The PDK used here is ASAP7 with modified .lib files: the timing, capacitance and power values were changed, while the .lef, .gds and wire RC files are unchanged. All results below are for the modified .lib, and differ from what the original PDK gives.

[src/rtl/mem_lsu_if.sv]
// Shared memory-op encodings and the LSU <-> data RAM request/ack bus.
// The package comes first so both the LSU and its environment see one set of op codes.
package mem_lsu_pkg;
  localparam logic [3:0] OP_LB  = 4'h1;
  localparam logic [3:0] OP_LH  = 4'h2;
  localparam logic [3:0] OP_LW  = 4'h3;
  localparam logic [3:0] OP_LBU = 4'h4;
  localparam logic [3:0] OP_LHU = 4'h5;
  localparam logic [3:0] OP_SB  = 4'h6;
  localparam logic [3:0] OP_SH  = 4'h7;
  localparam logic [3:0] OP_SW  = 4'h8;
endpackage

interface mem_lsu_if #(
  parameter int ADDR_WIDTH = 32,
  parameter int DATA_WIDTH = 32
);
  localparam int LANES = DATA_WIDTH / 8;

  logic                  req;
  logic                  we;
  logic [LANES-1:0]      be;
  logic [ADDR_WIDTH-1:0] addr;
  logic [DATA_WIDTH-1:0] wdata;
  logic                  ack;
  logic [DATA_WIDTH-1:0] rdata;

  modport master (output req, we, be, addr, wdata, input ack, rdata);
  modport slave  (input req, we, be, addr, wdata, output ack, rdata);
endinterface

[src/rtl/mem_lsu.sv]
// MEM-stage load/store unit: byte-enable stores, sign/zero-extended loads,
// pipeline stall while a RAM access is outstanding, misalign and timeout reporting.
module mem_lsu
  import mem_lsu_pkg::*;
#(
  parameter int ADDR_WIDTH     = 32,
  parameter int DATA_WIDTH     = 32,
  parameter int RADDR_WIDTH    = 5,
  parameter int TIMEOUT_CYCLES = 16
) (
  input  logic                   clk_i,
  input  logic                   rst_i,
  input  logic                   valid_i,
  output logic                   ready_o,
  input  logic [3:0]             mem_op_i,
  input  logic [ADDR_WIDTH-1:0]  mem_addr_i,
  input  logic [31:0]            mem_data_i,
  input  logic [RADDR_WIDTH-1:0] reg_waddr_i,
  input  logic                   reg_we_i,
  input  logic [31:0]            reg_wdata_i,
  mem_lsu_if.master              ram,
  output logic                   valid_o,
  output logic [RADDR_WIDTH-1:0] reg_waddr_o,
  output logic                   reg_we_o,
  output logic [31:0]            reg_wdata_o,
  output logic                   misalign_o,
  output logic                   timeout_o
);
  localparam int LANES = DATA_WIDTH / 8;
  localparam int OFFW  = $clog2(LANES);
  localparam int CNT_W = (TIMEOUT_CYCLES > 0) ? $clog2(TIMEOUT_CYCLES + 1) : 1;

  typedef enum logic {IDLE, BUSY} state_t;

  state_t                 state_q, state_d;
  logic                   req_q, req_d;
  logic                   we_q, we_d;
  logic [LANES-1:0]       be_q, be_d;
  logic [ADDR_WIDTH-1:0]  addr_q, addr_d;
  logic [DATA_WIDTH-1:0]  wdata_q, wdata_d;
  logic [3:0]             op_q, op_d;
  logic [OFFW-1:0]        off_q, off_d;
  logic                   lat_we_q, lat_we_d;
  logic [CNT_W-1:0]       cnt_q, cnt_d;
  logic                   valid_q, valid_d;
  logic [RADDR_WIDTH-1:0] waddr_q, waddr_d;
  logic                   rwe_q, rwe_d;
  logic [31:0]            rwdata_q, rwdata_d;
  logic                   misalign_q, misalign_d;
  logic                   timeout_q, timeout_d;

  // Decode of the incoming instruction.
  logic                   is_mem, is_store, misaligned;
  logic [LANES-1:0]       be_base;
  logic [DATA_WIDTH-1:0]  wdata_rep;
  logic [OFFW-1:0]        off_in;

  assign off_in = mem_addr_i[OFFW-1:0];

  always_comb begin
    is_mem     = 1'b1;
    is_store   = 1'b0;
    misaligned = 1'b0;
    be_base    = LANES'(4'hF);
    wdata_rep  = {(LANES/4){mem_data_i}};
    unique case (mem_op_i)
      OP_LB, OP_LBU, OP_SB: begin
        be_base   = LANES'(4'h1);
        wdata_rep = {LANES{mem_data_i[7:0]}};
      end
      OP_LH, OP_LHU, OP_SH: begin
        be_base    = LANES'(4'h3);
        wdata_rep  = {(LANES/2){mem_data_i[15:0]}};
        misaligned = mem_addr_i[0];
      end
      OP_LW, OP_SW: misaligned = |mem_addr_i[1:0];
      default:      is_mem = 1'b0;
    endcase
    is_store = (mem_op_i == OP_SB) || (mem_op_i == OP_SH) || (mem_op_i == OP_SW);
  end

  // Load data: move the addressed lane down to bit 0, then extend.
  logic [31:0] rsel, load_data;
  logic        is_load_q, timeout_hit;

  assign rsel      = 32'(ram.rdata >> {off_q, 3'b000});
  assign is_load_q = (op_q == OP_LB) || (op_q == OP_LH) || (op_q == OP_LW) ||
                     (op_q == OP_LBU) || (op_q == OP_LHU);
  assign timeout_hit = (TIMEOUT_CYCLES != 0) && (cnt_q == CNT_W'(TIMEOUT_CYCLES - 1));

  always_comb begin
    unique case (op_q)
      OP_LB:   load_data = {{24{rsel[7]}}, rsel[7:0]};
      OP_LH:   load_data = {{16{rsel[15]}}, rsel[15:0]};
      OP_LBU:  load_data = {24'h0, rsel[7:0]};
      OP_LHU:  load_data = {16'h0, rsel[15:0]};
      default: load_data = rsel;
    endcase
  end

  always_comb begin
    // NOTE: every signal is given a default before the case so no latch is inferred.
    state_d    = state_q;
    req_d      = req_q;
    we_d       = we_q;
    be_d       = be_q;
    addr_d     = addr_q;
    wdata_d    = wdata_q;
    op_d       = op_q;
    off_d      = off_q;
    lat_we_d   = lat_we_q;
    cnt_d      = cnt_q;
    waddr_d    = waddr_q;
    rwdata_d   = rwdata_q;
    valid_d    = 1'b0;
    rwe_d      = 1'b0;
    misalign_d = 1'b0;
    timeout_d  = 1'b0;

    unique case (state_q)
      IDLE: if (valid_i) begin
        waddr_d = reg_waddr_i;
        if (!is_mem) begin
          valid_d  = 1'b1;
          rwe_d    = reg_we_i;
          rwdata_d = reg_wdata_i;
        end else if (misaligned) begin
          valid_d    = 1'b1;
          misalign_d = 1'b1;
        end else begin
          state_d  = BUSY;
          req_d    = 1'b1;
          we_d     = is_store;
          be_d     = be_base << off_in;
          addr_d   = {mem_addr_i[ADDR_WIDTH-1:OFFW], {OFFW{1'b0}}};
          wdata_d  = wdata_rep;
          op_d     = mem_op_i;
          off_d    = off_in;
          lat_we_d = reg_we_i;
          cnt_d    = '0;
        end
      end
      BUSY: begin
        // An ack on the limit cycle wins over the timeout.
        if (ram.ack || timeout_hit) begin
          state_d = IDLE;
          req_d   = 1'b0;
          we_d    = 1'b0;
          be_d    = '0;
          valid_d = 1'b1;
          if (!ram.ack) begin
            timeout_d = 1'b1;
          end else if (is_load_q) begin
            rwe_d    = lat_we_q;
            rwdata_d = load_data;
          end
        end else begin
          cnt_d = cnt_q + CNT_W'(1);
        end
      end
      default: state_d = IDLE;
    endcase
  end

  always_ff @(posedge clk_i) begin
    // NOTE: non-blocking assignments so every register samples pre-edge values.
    if (rst_i) begin
      state_q    <= IDLE;
      req_q      <= 1'b0;
      we_q       <= 1'b0;
      be_q       <= '0;
      addr_q     <= '0;
      wdata_q    <= '0;
      op_q       <= '0;
      off_q      <= '0;
      lat_we_q   <= 1'b0;
      cnt_q      <= '0;
      valid_q    <= 1'b0;
      waddr_q    <= '0;
      rwe_q      <= 1'b0;
      rwdata_q   <= '0;
      misalign_q <= 1'b0;
      timeout_q  <= 1'b0;
    end else begin
      state_q    <= state_d;
      req_q      <= req_d;
      we_q       <= we_d;
      be_q       <= be_d;
      addr_q     <= addr_d;
      wdata_q    <= wdata_d;
      op_q       <= op_d;
      off_q      <= off_d;
      lat_we_q   <= lat_we_d;
      cnt_q      <= cnt_d;
      valid_q    <= valid_d;
      waddr_q    <= waddr_d;
      rwe_q      <= rwe_d;
      rwdata_q   <= rwdata_d;
      misalign_q <= misalign_d;
      timeout_q  <= timeout_d;
    end
  end

  assign ready_o     = (state_q == IDLE);
  assign ram.req     = req_q;
  assign ram.we      = we_q;
  assign ram.be      = be_q;
  assign ram.addr    = addr_q;
  assign ram.wdata   = wdata_q;
  assign valid_o     = valid_q;
  assign reg_waddr_o = waddr_q;
  assign reg_we_o    = rwe_q;
  assign reg_wdata_o = rwdata_q;
  assign misalign_o  = misalign_q;
  assign timeout_o   = timeout_q;
endmodule

[src/flat_wrapper.sv]
// flat-port wrapper written by rule: the top's interface ports become plain ports
module mem_lsu_flat import mem_lsu_pkg::*;
#(
  parameter int ADDR_WIDTH     = 32,
  parameter int DATA_WIDTH     = 32,
  parameter int RADDR_WIDTH    = 5,
  parameter int TIMEOUT_CYCLES = 16
)
  (clk_i, rst_i, valid_i, ready_o, mem_op_i, mem_addr_i, mem_data_i, reg_waddr_i, reg_we_i, reg_wdata_i, valid_o, reg_waddr_o, reg_we_o, reg_wdata_o, misalign_o, timeout_o, ram_req, ram_we, ram_be, ram_addr, ram_wdata, ram_ack, ram_rdata);
  mem_lsu_if #(.ADDR_WIDTH(ADDR_WIDTH), .DATA_WIDTH(DATA_WIDTH)) ram_i ();
  input  logic clk_i;
  input  logic rst_i;
  input  logic valid_i;
  output logic ready_o;
  input  logic [3:0] mem_op_i;
  input  logic [ADDR_WIDTH-1:0] mem_addr_i;
  input  logic [31:0] mem_data_i;
  input  logic [RADDR_WIDTH-1:0] reg_waddr_i;
  input  logic reg_we_i;
  input  logic [31:0] reg_wdata_i;
  output logic valid_o;
  output logic [RADDR_WIDTH-1:0] reg_waddr_o;
  output logic reg_we_o;
  output logic [31:0] reg_wdata_o;
  output logic misalign_o;
  output logic timeout_o;
  output wire logic [$bits(ram_i.req)-1:0] ram_req;
  output wire logic [$bits(ram_i.we)-1:0] ram_we;
  output wire logic [$bits(ram_i.be)-1:0] ram_be;
  output wire logic [$bits(ram_i.addr)-1:0] ram_addr;
  output wire logic [$bits(ram_i.wdata)-1:0] ram_wdata;
  input wire logic [$bits(ram_i.ack)-1:0] ram_ack;
  input wire logic [$bits(ram_i.rdata)-1:0] ram_rdata;
  assign ram_req = ram_i.req;
  assign ram_we = ram_i.we;
  assign ram_be = ram_i.be;
  assign ram_addr = ram_i.addr;
  assign ram_wdata = ram_i.wdata;
  assign ram_i.ack = ram_ack;
  assign ram_i.rdata = ram_rdata;
  mem_lsu #(.ADDR_WIDTH(ADDR_WIDTH), .DATA_WIDTH(DATA_WIDTH), .RADDR_WIDTH(RADDR_WIDTH), .TIMEOUT_CYCLES(TIMEOUT_CYCLES)) u_core (.clk_i(clk_i), .rst_i(rst_i), .valid_i(valid_i), .ready_o(ready_o), .mem_op_i(mem_op_i), .mem_addr_i(mem_addr_i), .mem_data_i(mem_data_i), .reg_waddr_i(reg_waddr_i), .reg_we_i(reg_we_i), .reg_wdata_i(reg_wdata_i), .ram(ram_i), .valid_o(valid_o), .reg_waddr_o(reg_waddr_o), .reg_we_o(reg_we_o), .reg_wdata_o(reg_wdata_o), .misalign_o(misalign_o), .timeout_o(timeout_o));
endmodule
[config.mk]
export PLATFORM = asap7
export DESIGN_NAME = mem_lsu_flat
export DESIGN_NICKNAME = d
export VERILOG_FILES = /design/src/rtl/mem_lsu_if.sv /design/src/rtl/mem_lsu.sv /design/src/flat_wrapper.sv
export SDC_FILE = /design/constraint.sdc
export NUM_CORES = 1
export LEC_CHECK = 0
export BUFFER_PORTS_ARGS = -buffer_cell BUFx2_ASAP7_75t_R
export CORE_ASPECT_RATIO = 0.7
export CORE_MARGIN = 1.5
export CORE_UTILIZATION = 56
export CORNER = TC
export DETAILED_ROUTE_END_ITERATION = 10
export PLACE_DENSITY_LB_ADDON = 0.3
export SETUP_SLACK_MARGIN = 20.0
export SYNTH_ARGS = -nofsm -noshare
export SYNTH_HDL_FRONTEND = slang
export SYNTH_SLANG_ARGS = --single-unit
export TC_NLDM_LIB_FILES = /design/modified/asap7sc7p5t_AO_RVT_TT_nldm_211120.lib /design/modified/asap7sc7p5t_INVBUF_RVT_TT_nldm_220122.lib /design/modified/asap7sc7p5t_OA_RVT_TT_nldm_211120.lib /design/modified/asap7sc7p5t_SIMPLE_RVT_TT_nldm_211120.lib /design/modified/asap7sc7p5t_SEQ_RVT_TT_nldm_220123.lib
[constraint.sdc]
# times in ps, capacitances in fF
create_clock -name clk_i -period 1090 [get_ports clk_i]
set_input_delay 54.5 -clock clk_i [delete_from_list [all_inputs] [get_ports clk_i]]
set_output_delay 54.5 -clock clk_i [all_outputs]
set_load 1 [all_outputs]
[asap7_excerpts/config.mk]
# From asap7/config.mk (excerpt)
# A value set with ?= is a default, which the design's own settings replace.
export DONT_USE_CELLS          = *x1p*_ASAP7* *xp*_ASAP7*
export DONT_USE_CELLS          += SDF* ICG*
export IO_PLACER_H             ?= M4
export IO_PLACER_V             ?= M5
export PLACE_DENSITY ?= 0.60
export MIN_ROUTING_LAYER       ?= M2
export MIN_CLK_ROUTING_LAYER   ?= M4
export MAX_ROUTING_LAYER       ?= M7
[asap7_excerpts/tech.lef]
# From asap7/lef/asap7_tech_1x_201209.lef (excerpt)
LAYER M1
  TYPE ROUTING ;
  DIRECTION VERTICAL ;
  PITCH 0.036 ;
  WIDTH 0.018 ;
END M1
LAYER M2
  TYPE ROUTING ;
  DIRECTION HORIZONTAL ;
  WIDTH 0.018 ;
  PITCH 0.045 0.036 ;
END M2
LAYER M3
  TYPE ROUTING ;
  DIRECTION VERTICAL ;
  PITCH 0.036 ;
  WIDTH 0.018 ;
END M3
LAYER M4
  TYPE ROUTING ;
  DIRECTION HORIZONTAL ;
  PITCH 0.048 ;
  WIDTH 0.024 ;
END M4
LAYER M5
  TYPE ROUTING ;
  DIRECTION VERTICAL ;
  PITCH 0.048 ;
  WIDTH 0.024 ;
END M5
LAYER M6
  TYPE ROUTING ;
  DIRECTION HORIZONTAL ;
  PITCH 0.064 ;
  WIDTH 0.032 ;
END M6
LAYER M7
  TYPE ROUTING ;
  DIRECTION VERTICAL ;
  PITCH 0.064 ;
  WIDTH 0.032 ;
  TYPE ROUTING ;
  DIRECTION VERTICAL ;
END M7
# From asap7/lef/asap7sc7p5t_28_R_1x_220121a.lef (excerpt)
SITE asap7sc7p5t
  CLASS CORE ;
  SIZE 0.054 BY 0.270 ;
END asap7sc7p5t
[asap7_excerpts/setRC.tcl]
# From asap7/setRC.tcl (excerpt)
# Resistance in kohm and capacitance in fF, per um of wire. Final timing uses extracted values instead.
set_layer_rc -layer M2 -resistance 4.62311E-02 -capacitance 1.84542E-01
set_layer_rc -layer M3 -resistance 3.63251E-02 -capacitance 1.53955E-01
set_layer_rc -layer M4 -resistance 2.03083E-02 -capacitance 1.89434E-01
set_layer_rc -layer M5 -resistance 1.93005E-02 -capacitance 1.71593E-01
set_layer_rc -layer M6 -resistance 1.18619E-02 -capacitance 1.76146E-01
set_layer_rc -layer M7 -resistance 1.25311E-02 -capacitance 1.47030E-01
set_wire_rc -signal -resistance 3.23151E-02 -capacitance 1.73323E-01
set_wire_rc -clock -resistance 5.13971E-02 -capacitance 1.44549E-01
[asap7_excerpts/modified/cells.lib]
/* modified .lib (not the original values) */
/* An excerpt, not the whole library; the values are the modified ones that the flow read. It holds,
   for a selection of cell families, the type with the most total area after synthesis. It also
   covers part of the worst setup path after layout. Delay tables are given for some arcs of that
   path, cut to the rows and columns near its slews and loads. Where several tables fit an arc's
   edges, the slowest sets its delay; tables that set no delay on this path are left out. Further
   tables are examples, with their first few index points only. Units and nominal conditions, the
   same in each file, are given once. Everything else is left out. */
/* /design/modified/asap7sc7p5t_AO_RVT_TT_nldm_211120.lib (modified) */
library (asap7sc7p5t_AO_RVT_TT_nldm_211120) {
  delay_model : table_lookup;
  capacitive_load_unit (1,ff);
  leakage_power_unit : "1pW";
  time_unit : "1ps";
  voltage_unit : "1V";
  input_threshold_pct_fall : 50;
  input_threshold_pct_rise : 50;
  nom_voltage : 0.7;
  output_threshold_pct_fall : 50;
  output_threshold_pct_rise : 50;
  slew_lower_threshold_pct_fall : 10;
  slew_lower_threshold_pct_rise : 10;
  slew_upper_threshold_pct_fall : 90;
  slew_upper_threshold_pct_rise : 90;
  lu_table_template (delay_template_7x7_x1) {
    variable_1 : input_net_transition;
    variable_2 : total_output_net_capacitance;
  }
  power_lut_template (power_template_7x7_x1) {
    variable_1 : input_transition_time;
    variable_2 : total_output_net_capacitance;
  }
  cell (AO21x1_ASAP7_75t_R) {
    area : 0.08748;
    leakage_power () {
      value : 99.4931;
    }
    pin (Y) {
      direction : output;
      function : "(A1 * A2) + (B)";
      max_capacitance : 46.08;
      timing () {
        related_pin : "A1";
        timing_sense : positive_unate;
        timing_type : combinational;
        cell_rise (delay_template_7x7_x1) {
          index_1 ("5, 10");
          index_2 ("0.72, 1.44, 2.88");
          values ( \
            "19.1845, 22.9499, 29.7921", \
            "20.4592, 24.2228, 31.0587" \
          );
        }
      }
      internal_power () {
        related_pin : "B";
        when : "(!A1 * !A2)";
        rise_power (power_template_7x7_x1) {
          index_1 ("5, 10");
          index_2 ("0.72, 1.44");
          values ( \
            "0.0737826, 0.076742", \
            "0.0707458, 0.073538" \
          );
        }
      }
    }
    pin (A1) {
      direction : input;
      capacitance : 0.800676;
      rise_capacitance : 0.800676;
      fall_capacitance : 0.78837;
    }
    pin (A2) {
      direction : input;
      capacitance : 0.820829;
      rise_capacitance : 0.820829;
      fall_capacitance : 0.820238;
    }
    pin (B) {
      direction : input;
      capacitance : 0.821861;
      rise_capacitance : 0.812894;
      fall_capacitance : 0.821861;
    }
  }
}
/* /design/modified/asap7sc7p5t_INVBUF_RVT_TT_nldm_220122.lib (modified) */
library (asap7sc7p5t_INVBUF_RVT_TT_nldm_211120) {
  lu_table_template (delay_template_7x7_x1) {
    variable_1 : input_net_transition;
    variable_2 : total_output_net_capacitance;
  }
  cell (BUFx2_ASAP7_75t_R) {
    area : 0.0729;
    leakage_power () {
      value : 125.512;
    }
    pin (Y) {
      direction : output;
      function : "A";
      max_capacitance : 92.16;
    }
    pin (A) {
      direction : input;
      capacitance : 0.571679;
      rise_capacitance : 0.571679;
      fall_capacitance : 0.571626;
    }
  }
  cell (BUFx6f_ASAP7_75t_R) {
    area : 0.1458;
    pin (Y) {
      direction : output;
      function : "A";
      max_capacitance : 184.32;
      timing () {
        related_pin : "A";
        timing_sense : positive_unate;
        timing_type : combinational;
        cell_fall (delay_template_7x7_x1) {
          index_1 ("80, 160, 320");
          index_2 ("46.08, 92.16");
          values ( \
            "78.0997, 109.984", \
            "93.6121, 125.517", \
            "115.5, 147.119" \
          );
        }
      }
    }
    pin (A) {
      direction : input;
      capacitance : 1.28707;
      rise_capacitance : 1.28581;
      fall_capacitance : 1.28707;
    }
  }
  cell (INVx1_ASAP7_75t_R) {
    area : 0.04374;
    leakage_power () {
      value : 39.9039;
    }
    pin (Y) {
      direction : output;
      function : "!A";
      max_capacitance : 46.08;
      timing () {
        related_pin : "A";
        timing_sense : negative_unate;
        timing_type : combinational;
        cell_fall (delay_template_7x7_x1) {
          index_1 ("80, 160");
          index_2 ("5.76, 11.52");
          values ( \
            "51.3853, 74.1595", \
            "69.4638, 100.421" \
          );
        }
      }
    }
    pin (A) {
      direction : input;
      capacitance : 0.936091;
      rise_capacitance : 0.936091;
      fall_capacitance : 0.935667;
    }
  }
}
/* /design/modified/asap7sc7p5t_OA_RVT_TT_nldm_211120.lib (modified) */
library (asap7sc7p5t_OA_RVT_TT_nldm_211120) {
  lu_table_template (delay_template_7x7_x1) {
    variable_1 : input_net_transition;
    variable_2 : total_output_net_capacitance;
  }
  power_lut_template (power_template_7x7_x1) {
    variable_1 : input_transition_time;
    variable_2 : total_output_net_capacitance;
  }
  cell (OA211x2_ASAP7_75t_R) {
    area : 0.11664;
    leakage_power () {
      value : 166.368;
    }
    pin (Y) {
      direction : output;
      function : "(A1 * B * C) + (A2 * B * C)";
      max_capacitance : 92.16;
      internal_power () {
        related_pin : "C";
        when : "(!A1 * A2 * B)";
        rise_power (power_template_7x7_x1) {
          index_1 ("5, 10, 20");
          index_2 ("1.44, 2.88, 5.76");
          values ( \
            "0.144136, 0.148871, 0.15492", \
            "0.142627, 0.147468, 0.153932", \
            "0.141551, 0.146021, 0.152097" \
          );
        }
      }
    }
    pin (A1) {
      direction : input;
      capacitance : 0.722376;
      rise_capacitance : 0.715022;
      fall_capacitance : 0.722376;
    }
    pin (A2) {
      direction : input;
      capacitance : 0.765024;
      rise_capacitance : 0.764643;
      fall_capacitance : 0.765024;
    }
    pin (B) {
      direction : input;
      capacitance : 0.582842;
      rise_capacitance : 0.582842;
      fall_capacitance : 0.573573;
    }
    pin (C) {
      direction : input;
      capacitance : 0.598592;
      rise_capacitance : 0.598592;
      fall_capacitance : 0.585867;
    }
  }
  cell (OA31x2_ASAP7_75t_R) {
    area : 0.2187;
    pin (Y) {
      direction : output;
      function : "(A1 * B1) + (A2 * B1) + (A3 * B1)";
      max_capacitance : 92.16;
      timing () {
        related_pin : "B1";
        timing_sense : positive_unate;
        timing_type : combinational;
        when : "(A1 * !A2 * !A3)";
        cell_fall (delay_template_7x7_x1) {
          index_1 ("80, 160");
          index_2 ("5.76, 11.52, 23.04, 46.08");
          values ( \
            "98.8848, 116.208, 147.001, 206.46", \
            "128.081, 146.384, 177.876, 237.439" \
          );
        }
      }
    }
    pin (A1) {
      direction : input;
      capacitance : 1.305;
      rise_capacitance : 1.28103;
      fall_capacitance : 1.305;
    }
    pin (A2) {
      direction : input;
      capacitance : 1.31175;
      rise_capacitance : 1.29018;
      fall_capacitance : 1.31175;
    }
    pin (A3) {
      direction : input;
      capacitance : 1.57419;
      rise_capacitance : 1.57419;
      fall_capacitance : 1.57201;
    }
    pin (B1) {
      direction : input;
      capacitance : 0.742664;
      rise_capacitance : 0.742664;
      fall_capacitance : 0.731193;
    }
  }
}
/* /design/modified/asap7sc7p5t_SIMPLE_RVT_TT_nldm_211120.lib (modified) */
library (asap7sc7p5t_SIMPLE_RVT_TT_nldm_211120) {
  lu_table_template (delay_template_7x7_x1) {
    variable_1 : input_net_transition;
    variable_2 : total_output_net_capacitance;
  }
  cell (AND2x2_ASAP7_75t_R) {
    area : 0.08748;
    leakage_power () {
      value : 116.833;
    }
    pin (Y) {
      direction : output;
      function : "(A * B)";
      max_capacitance : 92.16;
      timing () {
        related_pin : "A";
        timing_sense : positive_unate;
        timing_type : combinational;
        cell_rise (delay_template_7x7_x1) {
          index_1 ("5, 10");
          index_2 ("1.44, 2.88, 5.76");
          values ( \
            "23.1535, 27.423, 34.8408", \
            "24.5967, 28.8534, 36.2997" \
          );
        }
      }
    }
    pin (A) {
      direction : input;
      capacitance : 0.599324;
      rise_capacitance : 0.599324;
      fall_capacitance : 0.582928;
    }
    pin (B) {
      direction : input;
      capacitance : 0.652639;
      rise_capacitance : 0.652271;
      fall_capacitance : 0.652639;
    }
  }
  cell (NAND2x1_ASAP7_75t_R) {
    area : 0.08748;
    leakage_power () {
      value : 83.9367;
    }
    pin (Y) {
      direction : output;
      function : "(!A) + (!B)";
      max_capacitance : 46.08;
      timing () {
        related_pin : "A";
        timing_sense : negative_unate;
        timing_type : combinational;
        cell_rise (delay_template_7x7_x1) {
          index_1 ("80, 160");
          index_2 ("5.76, 11.52");
          values ( \
            "79.9353, 111.829", \
            "110.269, 151.828" \
          );
        }
      }
    }
    pin (A) {
      direction : input;
      capacitance : 1.22783;
      rise_capacitance : 1.22783;
      fall_capacitance : 1.18292;
    }
    pin (B) {
      direction : input;
      capacitance : 1.22801;
      rise_capacitance : 1.22617;
      fall_capacitance : 1.22801;
    }
  }
  cell (NOR2x1_ASAP7_75t_R) {
    area : 0.08748;
    leakage_power () {
      value : 90.2691;
    }
    pin (Y) {
      direction : output;
      function : "(!A * !B)";
      max_capacitance : 46.08;
      timing () {
        related_pin : "A";
        timing_sense : negative_unate;
        timing_type : combinational;
        cell_rise (delay_template_7x7_x1) {
          index_1 ("5, 10");
          index_2 ("0.72, 1.44");
          values ( \
            "9.78094, 12.7377", \
            "11.3655, 14.3456" \
          );
        }
      }
    }
    pin (A) {
      direction : input;
      capacitance : 1.27173;
      rise_capacitance : 1.22395;
      fall_capacitance : 1.27173;
    }
    pin (B) {
      direction : input;
      capacitance : 1.29182;
      rise_capacitance : 1.29182;
      fall_capacitance : 1.28868;
    }
  }
  cell (OR2x2_ASAP7_75t_R) {
    area : 0.08748;
    leakage_power () {
      value : 180.223;
    }
    pin (Y) {
      direction : output;
      function : "(A) + (B)";
      max_capacitance : 92.16;
    }
    pin (A) {
      direction : input;
      capacitance : 0.562456;
      rise_capacitance : 0.549958;
      fall_capacitance : 0.562456;
    }
    pin (B) {
      direction : input;
      capacitance : 0.578048;
      rise_capacitance : 0.578048;
      fall_capacitance : 0.57671;
    }
  }
  cell (OR3x1_ASAP7_75t_R) {
    area : 0.08748;
    pin (Y) {
      direction : output;
      function : "(A) + (B) + (C)";
      max_capacitance : 46.08;
      timing () {
        related_pin : "B";
        timing_sense : positive_unate;
        timing_type : combinational;
        cell_fall (delay_template_7x7_x1) {
          index_1 ("40, 80, 160");
          index_2 ("0.72, 1.44");
          values ( \
            "53.8785, 59.3973", \
            "64.1305, 69.9309", \
            "79.3514, 85.5532" \
          );
        }
      }
    }
    pin (A) {
      direction : input;
      capacitance : 0.656575;
      rise_capacitance : 0.656575;
      fall_capacitance : 0.654247;
    }
    pin (B) {
      direction : input;
      capacitance : 0.613899;
      rise_capacitance : 0.601335;
      fall_capacitance : 0.613899;
    }
    pin (C) {
      direction : input;
      capacitance : 0.614216;
      rise_capacitance : 0.60048;
      fall_capacitance : 0.614216;
    }
  }
  cell (TIELOx1_ASAP7_75t_R) {
    area : 0.04374;
    leakage_power () {
      value : 2.36749;
    }
    pin (L) {
      direction : output;
      function : "0";
    }
  }
  cell (XNOR2x2_ASAP7_75t_R) {
    area : 0.16038;
    leakage_power () {
      value : 345.344;
    }
    pin (Y) {
      direction : output;
      function : "(A * B) + (!A * !B)";
      max_capacitance : 92.16;
      timing () {
        related_pin : "A";
        timing_sense : positive_unate;
        timing_type : combinational;
        when : "B";
        cell_rise (delay_template_7x7_x1) {
          index_1 ("5, 10, 20");
          index_2 ("1.44, 2.88, 5.76");
          values ( \
            "35.5271, 41.5228, 51.8194", \
            "37.4003, 43.3952, 53.6938", \
            "41.0476, 47.0227, 57.2829" \
          );
        }
      }
    }
    pin (A) {
      direction : input;
      capacitance : 1.0991;
      rise_capacitance : 1.09428;
      fall_capacitance : 1.0991;
    }
    pin (B) {
      direction : input;
      capacitance : 1.06259;
      rise_capacitance : 1.06259;
      fall_capacitance : 0.94442;
    }
  }
}
/* /design/modified/asap7sc7p5t_SEQ_RVT_TT_nldm_220123.lib (modified) */
library (asap7sc7p5t_SEQ_RVT_TT_nldm_220123) {
  lu_table_template (delay_template_7x7) {
    variable_1 : input_net_transition;
    variable_2 : total_output_net_capacitance;
  }
  power_lut_template (passive_power_template_7x1) {
    variable_1 : input_transition_time;
  }
  cell (DFFHQNx1_ASAP7_75t_R) {
    area : 0.2916;
    leakage_power () {
      value : 266.495;
    }
    pin (QN) {
      direction : output;
      function : "IQN";
      max_capacitance : 46.08;
      timing () {
        related_pin : "CLK";
        timing_sense : non_unate;
        timing_type : rising_edge;
        cell_fall (delay_template_7x7) {
          index_1 ("10, 20, 40");
          index_2 ("5.76, 11.52, 23.04");
          values ( \
            "86.2696, 110.609, 155.649", \
            "90.1332, 114.481, 159.514", \
            "96.7765, 121.142, 166.163" \
          );
        }
      }
    }
    pin (CLK) {
      direction : input;
      capacitance : 0.66463;
      rise_capacitance : 0.664254;
      fall_capacitance : 0.66463;
      internal_power () {
        when : "(!D * !QN)";
        fall_power (passive_power_template_7x1) {
          index_1 ("5, 10");
          values ( \
            "0.45907, 0.456324" \
          );
        }
      }
    }
    pin (D) {
      direction : input;
      capacitance : 0.782351;
      rise_capacitance : 0.782351;
      fall_capacitance : 0.777988;
    }
    ff (IQN,IQNN) {
      clocked_on : "CLK";
      next_state : "!D";
    }
  }
}
Results with the modified .lib:
## After elaboration in Yosys (flattened, before gate mapping)

Index checks and enable logic that the tools add are counted.

| storage, ports and cells | value |
|---|---|
| flip-flop bits (word level) | 122 |
| latch bits | 0 |
| RAM bits | 0 |
| memory bits (read-only) | 0 |
| bits of input ports | 142 |
| output and inout port bits | 112 |
| memories kept | 0 |

| operators by class | value |
|---|---|
| add/sub/neg operators | 1 |
| multipliers | 0 |
| divide/modulo/power cells | 0 |
| $lt $le $gt $ge | 0 |
| equal/unequal tests | 22 |
| shift operators | 2 |
| multiplexer cells | 47 |
| bitwise gates (word level) | 5 |
| reductions and logical operators | 19 |

Operators with widths:

| cell | count |
|---|---|
| $mux W32 | 5 |
| $pmux W32 S2 | 2 |
| $pmux W32 S4 | 1 |
| $shr A32 B5 Y32 | 1 |
| $eq A4 B3 Y1 const B | 6 |
| $mux W1 | 22 |
| $mux W5 | 4 |
| $eq A4 B2 Y1 const B | 4 |
| $mux W4 | 4 |
| $pmux W4 S2 | 2 |
| $ne A2 B2 Y1 const B | 7 |
| $pmux W1 S2 | 6 |
| $reduce_and A4 Y1 | 3 |
| $pmux W5 S2 | 1 |
| $reduce_or A3 Y1 | 3 |
| $eq A4 B1 Y1 const B | 2 |
| $reduce_or A8 Y1 | 1 |
| $logic_or A1 B1 Y1 | 7 |
| $add A5 B1 Y5 const B | 1 |
| $eq A5 B4 Y1 const B | 1 |
| $not A1 Y1 | 5 |
| $reduce_and A5 Y1 | 1 |
| $eq A4 B4 Y1 const B | 1 |
| $reduce_or A2 Y1 | 2 |
| 4 further kinds | 4 |

## Logic depth before layout (Yosys ltp)

| logic depth | value |
|---|---|
| depth in word-level cells | 9 |
| depth in mapped cells | 9 |
| gate-level depth less buffers | 6 |

## Worst setup path after synthesis

OpenSTA, ideal clock, no wires.

| path | value |
|---|---|
| path type | input to register |
| start point | input mem_op_i[0] |
| end point | register u_core.addr_q[27], in the netlist u_core.ram.addr[27] |
| setup time | 25.3 ps |
| arrival time | 412.1 ps |
| required time | 1064.7 ps |
| slack | 652.6 ps |
| stages on the path | 9 |
| path buffers | 4 |
| cell sequence | BUFx6f -> INVx3 -> OR4x1 -> BUFx6f -> NAND2x2 -> OA31x2 -> BUFx12f -> BUFx6f -> OA211x2 |

| on the way | value |
|---|---|
| cells in the longest elaborated chain, start to end | 5 |
| elaborated cells on any way between the ends | 15 |

Ends and longest elaborated chain:

| element | line | source |
|---|---|---|
| start, declared | flat_wrapper.sv:15 | `input logic [3:0] mem_op_i;` |
| $eq A4 B2 Y1 (tied with other cells) | mem_lsu.sv:66 | `unique case (mem_op_i)` |
| $reduce_or A3 Y1 or $reduce_or A2 Y1 (tied branches) | mem_lsu.sv:66 |  |
| $pmux W1 S2 | mem_lsu.sv:66 |  |
| $not A1 Y1 (no source line) | -- |  |
| $reduce_and A4 Y1 (no source line) (*) | -- |  |
| end signal, assigned | mem_lsu.sv:189 | `addr_q <= addr_d;` |
| end, declared | mem_lsu.sv:39 | `logic [ADDR_WIDTH-1:0] addr_q, addr_d;` |

Mark *: on every way between the ends. The rest lies on a longest branch, timed or not.
A chain may end at the register's enable or synchronous reset.

## Worst setup path in the final report

| path | value |
|---|---|
| start point | register u_core.state_q |
| end point | register u_core.be_q[3], in the netlist u_core.ram.be[3] |

| on the way | value |
|---|---|
| cells in the longest elaborated chain, start to end | 3 |
| elaborated cells on any way between the ends | 7 |

Ends and longest elaborated chain:

| element | line | source |
|---|---|---|
| start, declared | mem_lsu.sv:35 | `state_t state_q, state_d;` |
| start signal, assigned | mem_lsu.sv:185 | `state_q <= state_d;` |
| $not A1 Y1 (no source line) | -- |  |
| $ne A2 B1 Y1 (no source line) or $ne A2 B2 Y1 (tied branches) | -- |  |
| $reduce_and A4 Y1 (no source line) | -- |  |
| end signal, assigned | mem_lsu.sv:171 | `be_q <= '0;` |
| end signal, assigned | mem_lsu.sv:188 | `be_q <= be_d;` |
| end, declared | mem_lsu.sv:38 | `logic [LANES-1:0] be_q, be_d;` |

Several ways; a longest one is shown, not always the timed one.

## Use of the excerpt's cells after synthesis

Cells by type:

| library cell | count | total area (sq um) |
|---|---|---|
| DFFHQNx1 | 122 | 35.575 |
| OA211x2 | 116 | 13.530 |
| AO21x1 | 65 | 5.686 |
| INVx1 | 130 | 5.686 |
| OR2x2 | 61 | 5.336 |
| AND2x2 | 53 | 4.636 |
| BUFx2 | 49 | 3.572 |
| OR3x1 | 28 | 2.449 |
| NAND2x1 | 14 | 1.225 |
| NOR2x1 | 11 | 0.962 |
| XNOR2x2 | 5 | 0.802 |
| BUFx6f | 3 | 0.437 |
| OA31x2 | 1 | 0.219 |
| TIELOx1 | 1 | 0.044 |
| other types (18) | 111 | 13.661 |
| total | 770 | 93.822 |

## Worst setup path after layout, arc by arc

With extracted wires. A load is pins plus wire; the timer also models wire resistance, so a delay can differ from the table's value at that load.

| launch | value |
|---|---|
| path type | register to register |
| clock arrival at the launching flip-flop | 114.1 ps |

Arc by arc:

| library cell | pins | edge in and out | wire delay to the input (ps) | input slew (ps) | fanout | output load (fF) | arc delay (ps) | arrival at the output (ps) |
|---|---|---|---|---|---|---|---|---|
| DFFHQNx1 | CLK->QN | rise->fall | 0.0 | 22.0 | 17 | 15.52 | 130.0 | 244.1 |
| NAND2x1 | A->Y | fall->rise | 1.3 | 143.7 | 8 | 7.17 | 113.1 | 358.6 |
| INVx1 | A->Y | rise->fall | 1.5 | 135.9 | 8 | 7.55 | 72.3 | 432.3 |
| OA31x2 | B1->Y | fall->fall | 1.1 | 90.7 | 17 | 16.36 | 131.0 | 564.4 |
| BUFx6f | A->Y | fall->fall | 1.2 | 107.2 | 62 | 58.65 | 79.8 | 645.5 |
| OR3x1 | B->Y | fall->fall | 3.9 | 106.9 | 1 | 0.67 | 68.8 | 718.2 |
| OA211x2 | B->Y | fall->fall | 0.0 | 20.5 | 1 | 0.88 | 61.2 | 779.5 |

| at the end point | value |
|---|---|
| arrival time | 779.5 ps |
| required time | 1191.1 ps |
| slack | 411.5 ps |

Results with the modified .lib:
==> metrics <==
M3 routing resource usage after global routing=0.176; average detailed-routed wire length per instance=2.33 um; layer with the highest usage after global routing=M2; Power Density=2950 mW/mm^2; start-to-end type of the worst setup path=register to register; most frequent cells after synthesis=INVx1_ASAP7_75t_R (130), DFFHQNx1_ASAP7_75t_R (122), OA211x2_ASAP7_75t_R (116), AO21x1_ASAP7_75t_R (65), OR2x2_ASAP7_75t_R (61); placer's final routability congestion estimate=0.589; Synth Cell Area=93.8 um^2; DRC violations left=0; number of buffers on the longest clock path=2; number of setup violations in the final report=0; RSZ-0062 raised after global routing=no; Detailed Route Iter0 Violations=312; total overflow reported by the global router=0; transition time of the tightest slew-check pin=262 ps; global-route wire length before repair=3.76 mm; final worst setup slack=412 ps; number of clock sinks=122; Final period util=0.622; Maximum Capacitance Violations=0; clock latency on the worst-skew pair=114 ps; total of fill cells in the finished design=890; number of buffers inserted for hold repair after clock tree synthesis=10; shortest clock period the worst path allows after layout=678 ps; total detailed-routing wirelength=2.52 mm; flip-flop and latch area=35.6 um^2; Initial Utilization=0.577; cell count after synthesis=770; Sum Neg Setup Slack=0 ps; run status=complete, no violations; arrival time at the worst endpoint=780 ps; final standard cell utilization of the core=0.706; share of async-settable or async-resettable flops after synthesis=0; boundary pin count=254; worst slack at placement=420 ps; synthesized area divided by synthesized cell count=0.122 um^2; worst clock skew=9.16 ps; Chip Width=18.5 um; Critical Path Start Type=register; distinct cell type count after synthesis=32; placeable core area=163 um^2; Slew Viols, Final=0; DR pass1 iterations=4; Data required, critical path=1191 ps; via count=8102; global routing usage on M4=0.0505; largest area contributor in the synthesized netlist=DFFHQNx1_ASAP7_75t_R; fraction of final layout cells sized beyond drive strength 1=0.549; buffers inserted during post-CTS setup optimization=0; area growth from synthesis to final layout=22.4%; clock tree from TritonCTS=done; placement row count=39; dominant cell by count in the synthesized netlist=INVx1_ASAP7_75t_R; estimated wirelength of the detail-placed design=1.91 mm; Yosys warning count=1; multi-input logic area=46.7 um^2; Clk pin slew, worst setup/hold paths=22 ps; final-stage net count=1134; Via density=7.48; portion of synthesized cell area occupied by the leading cell type=0.379; H-tree level count=4; number of buffers added on ports=251; leakage power of the design=108 nW; Fin. Hold Viols=0; highest net fanout along the worst path=62; total clock buffers created by CTS=17; largest cells by area after synthesis=DFFHQNx1_ASAP7_75t_R (38%), OA211x2_ASAP7_75t_R (14%), AO21x1_ASAP7_75t_R (6.1%), INVx1_ASAP7_75t_R (6.1%), OR2x2_ASAP7_75t_R (5.7%); total design power=339 uW; Max Clk Rate=1470 MHz; relative max-transition margin=0.180; clock tree root buffer cell=BUFx4_ASAP7_75t_R; post-cts repair resize count=0; GR Layer Usage M2=0.287; global-route usage over all layers=0.114; peak supply drop=1580 uV; antenna diode instance count=0; Die Footprint=255 um^2; Main synth FF type=DFFHQNx1_ASAP7_75t_R; ANT nets after route=0; Die Span Y=13.8 um; category of the worst setup path capture point=register; type of the tightest min-delay check=input pin to register; sequential-to-total area share from yosys stat=0.379; total of flip-flops plus latches after synthesis=122; largest net degree at the start of global routing=114; via count of the first global-routing pass=7056
==> cells in the final DEF, fill, tap and decap left out, types with 16 or more instances in the layout <==
cell type	instances
BUFx2_ASAP7_75t_R	262
AO21x1_ASAP7_75t_R	65
OR3x1_ASAP7_75t_R	28
AO32x1_ASAP7_75t_R	28
BUFx10_ASAP7_75t_R	16
DFFHQNx1_ASAP7_75t_R	122
OR2x2_ASAP7_75t_R	61
OA211x2_ASAP7_75t_R	116
AND2x2_ASAP7_75t_R	53
INVx1_ASAP7_75t_R	129
==> path summary, 6_finish.rpt <==
kind	startpoint	slack, ps	depth (start not counted)	end
setup / recovery	u_core.state_q	412	6	u_core.ram.be[3]
hold / removal	rst_i	3	3	u_core.ram.req
setup reg to reg	u_core.state_q	412	6	u_core.ram.be[3]
hold reg to reg	u_core.cnt_q[4]	81	1	u_core.cnt_q[4]
==> stage by stage <==
step	std cells	hold slack [ps]	instance area, um^2
2_1_floorplan	771	71.0	93.9
3_3_place_gp	1040	82.4	109
3_5_place_dp	1040	81.8	109
4_1_cts	1082	0.541	115
5_1_grt	1083	2.30	115
6_report	1083	2.52	115
==> logic make-up (layout without fill, tap and decap cells) <==
family,after synthesis,count (layout),synth area share
buffers and inverters,197,431,0.123
AND/OR/NAND/NOR,193,193,0.183
AO/OA/AOI/OAI,252,252,0.306
flip-flops,122,122,0.379
XOR/XNOR,5,5,0.00855
other,1,2,0.000466
==> registers in the layout, summed over array words and instances, names as in the netlist, 2 cells and up <==
register            flops
u_core.reg_wdata_o     32
u_core.ram.addr        30
u_core.ram.wdata       32
u_core.op_q             4
u_core.ram.be           4
u_core.cnt_q            5
u_core.reg_waddr_o      5
u_core.off_q            2
==> critical path, stage by stage, from the launching register on <==
cell and delay (ps):
DFFHQNx1_ASAP7_75t_R 130, NAND2x1_ASAP7_75t_R 113, INVx1_ASAP7_75t_R 72, OA31x2_ASAP7_75t_R 131, BUFx6f_ASAP7_75t_R 80, OR3x1_ASAP7_75t_R 69
OA211x2_ASAP7_75t_R 61
==> per-layer routing <==
layer	part of all wire	wire (um)
M2	0.39	979
M3	0.38	965
M4	0.15	384
M5	0.075	190
M6	0	0
M7	0	0
==> area by class of cell <==
| cell class | count | share of cell area |
|---|---|---|
| clock buffer | 19 | 0.0309 |
| clock inverter | 13 | 0.00990 |
| inverter | 131 | 0.0504 |
| multi-input combinational | 450 | 0.407 |
| sequential | 122 | 0.310 |
| tap | 78 | 0.0198 |
| tie | 2 | 0.000762 |
| timing repair buffer | 268 | 0.172 |
==> report_power, final <==
part / switching, mW / internal (mW) / total, mW / leakage [nW]
registers: 0.00651 / 0.117 / 0.124 / 31.6
clock network: 0.0778 / 0.0544 / 0.132 / 5.85
logic: 0.0465 / 0.0364 / 0.0829 / 70.4
No activity file was read; power rests on OpenSTA's default activity.
